$ cat src/rtl/fpu_operand_loader.sv
// Purpose: assembles fpu operands A and B from a byte stream, holds them stable, then captures the fpu result.
// Latency: result_valid rises HOLD_CYCLES edges after the edge that accepts byte 7.
// Backpressure: byte_ready is low while holding or presenting; the result is held until result_ready.
module fpu_operand_loader #(
    parameter int HOLD_CYCLES    = 40,
    parameter int TIMEOUT_CYCLES = 1000
) (
    input  logic        clock100KHz,
    input  logic        reset,
    input  logic [7:0]  byte_in,
    input  logic        byte_valid,
    output logic        byte_ready,
    output logic [31:0] op_A_out,
    output logic [31:0] op_B_out,
    input  logic [31:0] fpu_data_in,
    input  logic [3:0]  fpu_status_in,
    output logic [31:0] result_out,
    output logic [3:0]  result_status,
    output logic        result_valid,
    input  logic        result_ready,
    output logic        busy,
    output logic        timeout_err
);
    // Timers are sized so their terminal count fits without wrapping.
    localparam int HW = (HOLD_CYCLES > 1) ? $clog2(HOLD_CYCLES) : 1;
    localparam int TW = (TIMEOUT_CYCLES > 1) ? $clog2(TIMEOUT_CYCLES) : 1;
    localparam logic [HW-1:0] HOLD_LAST = HW'(HOLD_CYCLES - 1);
    localparam logic [TW-1:0] IDLE_LAST = TW'(TIMEOUT_CYCLES - 1);

    typedef enum logic [1:0] {
        IDLE    = 2'd0,
        LOAD    = 2'd1,
        HOLD    = 2'd2,
        PRESENT = 2'd3
    } state_t;

    state_t          state;
    state_t          state_nxt;
    logic [2:0]      byte_cnt;
    // Bytes 0..6 are staged here (byte 0 at the top); byte 7 goes straight
    // into op_B_out together with the staged bytes, so it is never stored.
    logic [55:0]     shadow;
    logic [HW-1:0]   hold_cnt;
    logic [TW-1:0]   idle_cnt;
    logic            xfer;
    logic            last_byte;
    logic            hold_done;
    logic            idle_expire;

    assign byte_ready  = (state == IDLE) || (state == LOAD);
    assign busy        = (state != IDLE);
    assign xfer        = byte_valid && byte_ready;
    assign last_byte   = (state == LOAD) && xfer && (byte_cnt == 3'd7);
    assign hold_done   = (state == HOLD) && (hold_cnt == HOLD_LAST);
    // An accepted byte in the same cycle beats the timeout.
    assign idle_expire = (state == LOAD) && !xfer && (idle_cnt == IDLE_LAST);

    // State register.
    always_ff @(posedge clock100KHz) begin
        if (reset) begin
            state <= IDLE;
        end else begin
            state <= state_nxt;
        end
    end

    // Next-state decode; unknown encodings fall back to IDLE.
    always_comb begin
        state_nxt = state;
        case (state)
            IDLE:    if (xfer) state_nxt = LOAD;
            LOAD: begin
                if (last_byte) begin
                    state_nxt = HOLD;
                end else if (idle_expire) begin
                    state_nxt = IDLE;
                end
            end
            HOLD:    if (hold_done) state_nxt = PRESENT;
            PRESENT: if (result_ready) state_nxt = IDLE;
            default: state_nxt = IDLE;
        endcase
    end

    // Operand assembly, settle timer, idle timer and result capture.
    always_ff @(posedge clock100KHz) begin
        if (reset) begin
            byte_cnt      <= '0;
            shadow        <= '0;
            hold_cnt      <= '0;
            idle_cnt      <= '0;
            op_A_out      <= '0;
            op_B_out      <= '0;
            result_out    <= '0;
            result_status <= '0;
            result_valid  <= 1'b0;
            timeout_err   <= 1'b0;
        end else begin
            timeout_err <= idle_expire;
            case (state)
                IDLE: begin
                    if (xfer) begin
                        shadow   <= {48'd0, byte_in};
                        byte_cnt <= 3'd1;
                        idle_cnt <= '0;
                    end
                end
                LOAD: begin
                    if (xfer) begin
                        shadow   <= {shadow[47:0], byte_in};
                        byte_cnt <= byte_cnt + 3'd1;
                        idle_cnt <= '0;
                        if (byte_cnt == 3'd7) begin
                            op_A_out <= shadow[55:24];
                            op_B_out <= {shadow[23:0], byte_in};
                            shadow   <= '0;
                            hold_cnt <= '0;
                        end
                    end else if (idle_expire) begin
                        // Abandon the partial load; presented operands stay as they were.
                        byte_cnt <= '0;
                        shadow   <= '0;
                        idle_cnt <= '0;
                    end else begin
                        idle_cnt <= idle_cnt + TW'(1);
                    end
                end
                HOLD: begin
                    hold_cnt <= hold_cnt + HW'(1);
                    if (hold_done) begin
                        result_out    <= fpu_data_in;
                        result_status <= fpu_status_in;
                        result_valid  <= 1'b1;
                    end
                end
                PRESENT: begin
                    if (result_ready) begin
                        result_valid <= 1'b0;
                    end
                end
                default: ;
            endcase
        end
    end
endmodule

$ cat config.mk
export PLATFORM = asap7
export DESIGN_NAME = fpu_operand_loader
export DESIGN_NICKNAME = d
export VERILOG_FILES = /design/src/rtl/fpu_operand_loader.sv
export SDC_FILE = /design/constraint.sdc
export NUM_CORES = 1
export LEC_CHECK = 0
export BUFFER_PORTS_ARGS = -buffer_cell BUFx4_ASAP7_75t_R
export CAP_MARGIN = 20
export CORE_MARGIN = 0.5
export CORE_UTILIZATION = 57
export CORNER = WC
export CTS_CLUSTER_SIZE = 24
export DETAILED_ROUTE_END_ITERATION = 16
export PLACE_DENSITY_LB_ADDON = 0.08
export SYNTH_ARGS = -nofsm -noshare
export SYNTH_HDL_FRONTEND = slang
export SYNTH_SLANG_ARGS = --single-unit
$ cat constraint.sdc
# times in ps, capacitances in fF
create_clock -name clock100KHz -period 535 [get_ports clock100KHz]
set_input_delay 53.5 -clock clock100KHz [delete_from_list [all_inputs] [get_ports clock100KHz]]
set_output_delay 53.5 -clock clock100KHz [all_outputs]
set_load 5 [all_outputs]
==> results of run 1 <==
==> synthesized netlist by cell type (8+ instances only) <==
cell type	number
NAND2x1	107
OA21x2	13
AO21x1	12
AOI21x1	10
AND2x4	14
DFFHQNx1	179
INVx1	120
OA211x2	103
NOR2x1	16
BUFx3	44
AND2x2	38
OAI22x1	48
AND3x1	16
OR2x2	9
OR3x1	17
BUFx12f	8
BUFx2	102
==> layer usage <==
layer / GRT usage, % / wire length, um
M7: 0 / 0
M6: 0 / 0
M5: 2.67 / 54
M4: 2.75 / 121
M3: 21.0 / 979
M2: 23.6 / 781
==> power groups by stage <==
stage | clock (mW) | sequential [mW] | combinational, mW
3_3_place_gp | 0 | 0.334 | 0.0603
2_1_floorplan | 0 | 0.333 | 0.0518
5_1_grt | 0.315 | 0.323 | 0.0690
6_report | 0.303 | 0.323 | 0.0660
3_5_place_dp | 0 | 0.334 | 0.0609
4_1_cts | 0.306 | 0.323 | 0.0661
==> sequential cells by signal, summed over array words and instances, names as in the netlist <==
name	cells
op_B_out	32
result_valid	1
op_A_out	32
result_status	4
state	2
idle_cnt	10
hold_cnt	6
byte_cnt	3
shadow	56
result_out	32
timeout_err	1
==> stage by stage <==
stage / instance area (um^2) / power [mW] / worst slack [ps] / util (%) / cells
after global placement: 123 / 0.394 / 77.9 / 60.3 / 1002
after floorplan: 118 / 0.385 / 81.9 / - / 892
after global routing: 134 / 0.707 / 49.6 / 65.3 / 1082
after CTS: 134 / 0.695 / 69.7 / 65.3 / 1082
after detailed placement: 123 / 0.395 / 71.9 / 60.3 / 1002
final: 134 / 0.692 / 50.1 / 65.3 / 1082
==> logic make-up (layout without fill, tap and decap cells) <==
logic type	count (synthesis)	in the layout
AOI/OAI and AO/OA	194	194
xor gates and xnor gates	2	2
buffers and inverters	283	367
and+or+nand+nor	234	234
DFF	179	179
==> worst min-delay path by stage <==
stage	cells past startpoint	slack [ps]	startpoint	to
CTS	3	13	fpu_status_in[3]	result_status[3]
global placement	2	102	hold_cnt[2]	hold_cnt[2]
global route	3	9	fpu_data_in[10]	result_out[10]
floorplan	2	76	result_ready	result_valid
finish	3	17	fpu_data_in[8]	result_out[8]
detailed placement	2	105	hold_cnt[2]	hold_cnt[2]
==> final cells by class <==
type / count / area share, %
sequential: 179 / 39.1
clock buffer: 27 / 4.45
tap: 106 / 2.31
multi-input combinational: 430 / 34.2
timing repair buffer: 216 / 15.5
inverter: 120 / 3.96
clock inverter: 4 / 0.469
==> worst reg2reg max path, delay by kind of cell, from the launching register on <==
| family | cells | stage delay [ps] |
|---|---|---|
| AO/OA/AOI/OAI | 1 | 46 |
| AND/OR/NAND/NOR | 3 | 244 |
| buffers and inverters | 1 | 61 |
| flip-flops | 1 | 110 |
==> flow_summary_export.csv, run 1 <==
group,metric,value,unit
status,outcome,"complete, no violations",
cts,cts_resized,0,
sta,hold_viol_final,0,
drt,firstDrtPassIters,4,
setup_path,worstReg2RegStart,"hold_cnt[0]",
sta,tightest_slew,217,ps
drt,ant_nets,0,
floorplanning,die_h,15.4,um
setup_path,cp_max_fo,72,
setup_path,reg2reg_depth,5,
synth,synthAdderAreaFrac,0,%
power,p_sw,0.158,mW
setup_path,critical_path_depth,5,
worst_hold_path,holdCritPathClass,"in2reg",
setup_path,endpoint_kind,"flop",
floorplanning,die_x,15.4,um
drt,vias_per_cell,6.71,
drt,remaining_drc_errors,0,
cts,cts_buffers,17,
synth,ys_seq_elements,179,
sta,hold_ws,16.9,ps
global_routing,grt_usage,10.3,%
setup_path,startpoint,"hold_cnt[0]",
cts,cts-root-buf,"BUFx4",
synth,yosysUniqueCellTypes,33,
power,comb_power_share,9.5,%
setup_path,critPathRequiredTime,634,ps
synth,ys.flop_type,"DFFHQNx1",
setup_path,critical-path-max-stage-delay,110,ps
finish,final_layout_size_suffix_gt1_share,44.2,%
synth,syn_nets,940,
synth,synth_comb_area_leader,"compound AO/OA/AOI/OAI gates",
global_routing,grt_pass1_vias,7050,
sta,setup_viol,0,
finish,seqCellArea,52.2,um^2
place,place_hpwl,1330,um
synth,synth-xor-area-share,0.272,%
power,internal_power,0.532,mW
power,p_leak,2090,nW
setup_path,cp-start-kind,"flop",
floorplanning,dieArea,236,um^2
floorplanning,core-area,205,um^2
synth,yosys.area.top_type_share,44.3,%
global_routing,grt_max_degree,78,
cts,postCtsHoldBufs,49,
synth,yosys.area.top_type,"DFFHQNx1",
power,p_per_area,5180,nW/um^2
cts,cts_sinks,179,
floorplanning,ioPinCount,152,
power,power_frac_seq,46.6,%
sta,rsz0062_at_grt,"no",
cts,clk_pin_slew,25,ps
synth,avgSynthCellArea,0.132,um^2
setup_path,crit_end,"result_out[26]",
global_routing,grt-ovfl-total,0,
place,portBuffers,151,
synth,syn_area,118,um^2
sta,tns,0,ps
finish,final_cell_mix,"179 x DFFHQNx1, 152 x BUFx4, 119 x INVx1",
synth,synth.yosys.seq_area_share,44.3,%
synth,ys_top_cells_by_area,"DFFHQNx1 44%, OA211x2 10%, NAND2x1 7.9%",
sta,max_freq,2060,MHz
finish,area_delta_synth_final,13.4,%
setup_path,cp.arrival,584,ps
place,gp_congestion,0.541,
setup_path,crit_type,"reg2reg",
power,sw_frac_of_total,22.8,%
setup_path,path_cells,"OR3x1, OR5x1, BUFx6f, NAND2x1, OA211x2",
sta,slew_viol_final,0,
cts,clk_latency,125,ps
setup_path,crit_family,"simple AND/OR/NAND/NOR gates",
setup_path,slowest_stage,"DFFHQNx1",
synth,synthSimpleGateAreaFrac,18.6,%
setup_path,worst_r2r_endpoint,"result_out[26]",
sta,post-route-period-util,90.6,%
finish,finalNetCount,1012,
finish,antennaDiodeCount,0,
finish,layout_commonest_cell,"DFFHQNx1",
floorplanning,rows,53,
synth,synth_warnings,1,
power,p_clk_share,43.8,%
power,irDropWorstVdd,2.42,mV
global_routing,grt_pass1_wl,3160,um
sta,skew,9.28,ps
run,drv_cap,0,
cts,clk_path_buf_depth,2,
sta,relSlewSlack,32.3,%
synth,netlist_instances,892,
floorplanning,start_util,57.5,%
synth,synth-compound-area-share,20.0,%
cts,cts_setup_buffers,0,
cts,cts_max_level,4,
setup_path,critical_path_buf_inv_count,1,
drt,via_count,7256,
sta,finalCriticalPeriod,485,ps
synth,synth-async-reset-ratio,0,%
setup_path,reg2reg_slack,50,ps
finish,fillers,1018,
finish,multi_input_area,45.7,um^2
drt,drt_wl_total,1940,um
drt,first_iter_violations,155,
cts,cts_tree,"built",
drt,wl_per_cell,1.79,um
Power figures use the tool's default switching activity.
==> run 2, diff against run 1 <==
--- a/config.mk
+++ b/config.mk
@@ -14,2 +14,3 @@
 export DETAILED_ROUTE_END_ITERATION = 16
+export MAX_ROUTING_LAYER = M5
 export PLACE_DENSITY_LB_ADDON = 0.08
--- a/constraint.sdc
+++ b/constraint.sdc
@@ -4,2 +4,2 @@
 set_output_delay 53.5 -clock clock100KHz [all_outputs]
-set_load 5 [all_outputs]
+set_load 1 [all_outputs]
==> run 2 against run 1 <==
Die area stayed put. Critical path depth unchanged. Sequential share of layout area is 0.13 points higher. First-iteration DRC count up 45%. Flip-flop and latch count stayed put. Clock skew increased by 0.23 ps. Power down 3.0%. Design area is 0.34% lower. Clock-buffer cell count shrank 4. Sequential power about the same. Core utilization decreased by 0.22 points. Fmax is 1.6% higher.
==> flow_summary_export.csv, run 2 (synthesized netlist as in run 1, its figures left out) <==
group,metric,value,unit
drt,ant_nets,0,
floorplanning,die_x,15.4,um
drt,vias_per_cell,6.78,
setup_path,cp_max_fo,72,
setup_path,cp.arrival,578,ps
floorplanning,die_h,15.4,um
sta,hold_ws,15.4,ps
place,gp_congestion,0.563,
cts,cts_tree,"built",
sta,post-route-period-util,89.2,%
cts,cts_setup_buffers,0,
cts,cts-root-buf,"BUFx4",
cts,cts_max_level,4,
cts,clk_latency,125,ps
sta,slew_viol_final,0,
finish,largest_reg_flops,56,
cts,cts_buffers,17,
finish,area_delta_synth_final,13.0,%
floorplanning,ioPinCount,152,
power,p_leak,2070,nW
floorplanning,core-area,205,um^2
global_routing,grt_pass1_vias,6993,
setup_path,crit_type,"reg2reg",
global_routing,grt_max_degree,78,
status,outcome,"complete, no violations",
finish,finalNetCount,1012,
cts,cts_sinks,179,
place,portBuffers,151,
global_routing,grt_usage,13.4,%
finish,fillers,1039,
place,place_hpwl,1330,um
drt,first_iter_violations,224,
floorplanning,rows,53,
cts,postCtsHoldBufs,49,
finish,antennaDiodeCount,0,
sta,finalCriticalPeriod,477,ps
cts,clk_path_buf_depth,2,
setup_path,reg2reg_slack,58,ps
sta,tightest_slew,190,ps
setup_path,cp-start-kind,"flop",
sta,tns,0,ps
finish,final_layout_size_suffix_gt1_share,44.2,%
worst_hold_path,holdCritPathClass,"in2reg",
sta,rsz0062_at_grt,"no",
finish,final_cell_mix,"179 x DFFHQNx1, 152 x BUFx4, 119 x INVx1",
sta,hold_viol_final,0,
drt,via_count,7339,
power,p_per_area,5040,nW/um^2
global_routing,grt-ovfl-total,0,
sta,max_freq,2090,MHz
floorplanning,start_util,57.5,%
finish,top_register,"shadow",
finish,layout_commonest_cell,"DFFHQNx1",
floorplanning,dieArea,236,um^2
sta,skew,9.50,ps
sta,setup_viol,0,
power,irDropWorstVdd,2.15,mV
global_routing,grt_pass1_wl,3170,um
run,drv_cap,0,
drt,drt_wl_total,1940,um
sta,relSlewSlack,40.7,%
cts,clk_pin_slew,26,ps
setup_path,critPathRequiredTime,636,ps
drt,wl_per_cell,1.79,um
drt,firstDrtPassIters,3,
cts,cts_resized,0,
setup_path,endpoint_kind,"flop",
drt,remaining_drc_errors,0,
-- run 2: layout make-up --
cell class                 instances  area (um^2)  area share [%]
sequential                       179         52.2            39.2
clock inverter                     9         1.15           0.865
timing repair buffer             216         20.7            15.6
tap                              106         3.09            2.32
clock buffer                      23         4.97            3.73
multi-input combinational        430         45.7            34.3
inverter                         120         5.29            3.97
-- run 2: final timing paths --
path,from,to,cells after the start
setup reg to reg,hold_cnt[0],result_out[8],5
hold reg to reg,hold_cnt[2],hold_cnt[2],2
hold / removal,fpu_data_in[7],result_out[7],3
setup / recovery,hold_cnt[0],result_out[8],5
-- run 2: per-stage QoR --
step	utilization [%]	instances	instance area [um^2]	worst slack [ps]	power, mW
floorplan	-	892	118	107	0.384
global placement	60.3	1002	123	77.9	0.393
detailed placement	60.3	1002	123	68.7	0.394
CTS	65.0	1083	133	64.9	0.673
global route	65.0	1083	133	51.8	0.685
finish	65.0	1083	133	57.6	0.671
-- run 2: per-layer routing --
layer | global-route usage, % | up-vias | wire [um]
M1 | - | 2964 | -
M6 | - | 0 | 0
M4 | 2.47 | 107 | 118
M7 | - | - | 0
M3 | 20.7 | 330 | 972
M2 | 24.0 | 3938 | 781
M5 | 3.33 | 0 | 69
-- run 2: worst max-delay path, cell delays in order, from the launching register on --
cell and delay (ps):
DFFHQNx1 110, OR3x1 72, OR5x1 90, BUFx6f 70, NAND2x1 38, OA211x2 45
-- run 2: power breakdown --
part	switching, mW	internal [mW]	total [mW]
registers	0.00438	0.318	0.323
logic	0.0368	0.0266	0.0650
clock network	0.121	0.162	0.283
==> run 3, diff against run 2 <==
Settings changed: ABC_AREA set to 1.
==> run 3 against run 2 <==
Combinational power up 6.5%. Worst hold slack worse by 11 ps. Clock skew up 0.30 ps. Design area up 8.3%. Via count up 8.7%. Global-route usage up 1.3 points. Critical endpoint is now shadow[16].
==> flow_summary_export.csv, run 3 <==
group,metric,value,unit
finish,largest_reg_flops,56,
drt,wl_m3,1040,um
worst_hold_path,min_to,"byte_cnt[0]",
sta,finalCriticalPeriod,472,ps
global_routing,grt-ovfl-total,0,
synth,yosysMostFrequentCell,"OA21x2",
global_routing,grt_max_degree,65,
drt,m4_wirelength,169,um
power,p_leak,2160,nW
drt,wl_per_cell,1.68,um
floorplanning,core-area,199,um^2
floorplanning,dieArea,234,um^2
setup_path,reg2reg_slack,63,ps
sta,skew,9.80,ps
synth,yosys.area.top_type_share,44.9,%
finish,antennaDiodeCount,0,
cts,cts_buffers,17,
setup_path,critical-path-max-stage-delay,125,ps
setup_path,cp-start-kind,"flop",
floorplanning,die_h,15.3,um
worst_hold_path,hold_depth,4,
synth,synth-xor-area-share,0.414,%
setup_path,worst_r2r_endpoint,"shadow[16]",
setup_path,path_cells,"INVx2, BUFx2, NOR2x1, NAND2x1, NOR2x1, BUFx6f, NAND2x1, AOI21x1",
synth,synth.yosys.seq_area_share,44.9,%
setup_path,crit_family,"buffers and inverters",
floorplanning,ioPinCount,152,
drt,first_iter_violations,139,
synth,ys.flop_type,"DFFHQNx1",
finish,final_cell_mix,"202 x OA21x2, 189 x INVx1, 179 x DFFHQNx1",
synth,synth_commonest_cells,"202 x OA21x2, 191 x INVx1, 179 x DFFHQNx1",
drt,ant_nets,0,
synth,synth-compound-area-share,26.9,%
place,place_hpwl,1390,um
finish,area_delta_synth_final,24.0,%
synth,avgSynthCellArea,0.125,um^2
setup_path,endpoint_kind,"flop",
synth,synthSimpleGateAreaFrac,16.3,%
drt,firstDrtPassIters,4,
drt,vias_per_cell,6.32,
place,gp_congestion,0.589,
synth,yosys.area.top_type,"DFFHQNx1",
synth,synth_comb_area_leader,"compound AO/OA/AOI/OAI gates",
sta,tightest_slew,287,ps
sta,tns,0,ps
status,outcome,"complete, no violations",
floorplanning,start_util,58.4,%
place,portBuffers,151,
cts,cts_sinks,179,
cts,cts_tree,"built",
setup_path,reg2reg_depth,8,
cts,cts_max_level,4,
setup_path,worstReg2RegStart,"state[1]",
setup_path,slowest_stage,"DFFHQNx1",
floorplanning,rows,52,
sta,setup_viol,0,
sta,max_freq,2120,MHz
synth,synth_warnings,1,
power,p_per_area,4690,nW/um^2
power,irDropWorstVdd,2.07,mV
synth,ys_top_cells_by_area,"DFFHQNx1 45%, OA21x2 18%, NAND2x1 9.6%",
setup_path,cp.arrival,562,ps
sta,slew_viol_final,0,
synth,synth-async-reset-ratio,0,%
cts,clk_pin_slew,25,ps
sta,hold_viol_final,0,
worst_hold_path,hold_start,"byte_valid",
run,drv_cap,0,
setup_path,critical_path_buf_inv_count,3,
synth,syn_area,116,um^2
sta,post-route-period-util,88.2,%
setup_path,crit_type,"reg2reg",
worst_hold_path,holdCritPathClass,"in2reg",
cts,cts-root-buf,"BUFx4",
setup_path,cp_max_fo,49,
floorplanning,die_x,15.3,um
cts,clk_path_buf_depth,2,
finish,finalNetCount,1195,
drt,drt_wl_total,2120,um
sta,hold_ws,4.42,ps
synth,yosysUniqueCellTypes,25,
synth,ys_seq_elements,179,
drt,wl_m2,846,um
synth,synthAdderAreaFrac,0,%
setup_path,critPathRequiredTime,625,ps
finish,top_register,"shadow",
sta,relSlewSlack,10.4,%
finish,final_layout_size_suffix_gt1_share,44.1,%
global_routing,grt_usage,14.8,%
drt,via_count,7976,
finish,final_util,72.4,%
sta,rsz0062_at_grt,"no",
finish,layout_commonest_cell,"OA21x2",
global_routing,grt_pass1_vias,7625,
synth,netlist_instances,931,
cts,clk_latency,125,ps
global_routing,grt_pass1_wl,3430,um
drt,remaining_drc_errors,0,
synth,syn_nets,979,
run 3: worst min-delay path: stages:
cell and delay, ps:
BUFx4 39, NAND2x1 17, AO21x1 24, AOI21x1 14
run 3: area by class of cell:
class                   count  area, um^2
multi-input cells         499        50.7
fillers                   996        55.1
well taps                 104        3.03
clock buffers              24        5.37
inverters                 197        8.79
flip-flops and latches    179        52.2
clock inverters             6       0.802
repair buffers            253        23.4
run 3: metal layers:
metal	global-route usage, %	share of wire [%]	vias to the layer above
M2	25.4	40	4220
M5	3.30	2.9	0
M4	3.95	8.0	88
M7	-	0	-
M3	22.8	49	360
M6	-	0	0
M1	-	-	3308
run 3: cell families after synthesis:
family / count (synthesis)
AOI/OAI and AO/OA: 296
buffers and inverters: 253
and+or+nand+nor: 200
DFF: 179
xor gates and xnor gates: 3
run 3: metrics by stage:
stage	total power [mW]	std cells	setup WS [ps]	instance area [um^2]
floorplan	0.381	931	136	116
global placement	0.391	1152	92.1	132
detailed placement	0.391	1152	83.7	132
CTS	0.678	1254	74.8	144
global route	0.690	1262	50.5	144
finish	0.676	1262	63.1	144
run 3: power breakdown:
| group | switching (mW) | internal, mW |
|---|---|---|
| sequential | 0.00200 | 0.316 |
| clock | 0.116 | 0.172 |
| combinational | 0.0383 | 0.0293 |
run 3: worst max-delay path by stage:
| stage | start | endpoint | slack [ps] | cells past startpoint |
|---|---|---|---|---|
| floorplan | state[1] | shadow[36] | 136 | 8 |
| global placement | state[1] | byte_cnt[2] | 92 | 8 |
| detailed placement | state[1] | shadow[19] | 84 | 8 |
| CTS | state[1] | shadow[22] | 75 | 8 |
| global route | state[1] | shadow[19] | 51 | 8 |
| finish | state[1] | shadow[16] | 63 | 8 |
run 3: timing repair:
item / in CTS / in global routing
resized for setup: 0 / 0
setup buffers: 0 / 0
hold buffers: 72 / 8
hold endpoints to repair: 42 / 8
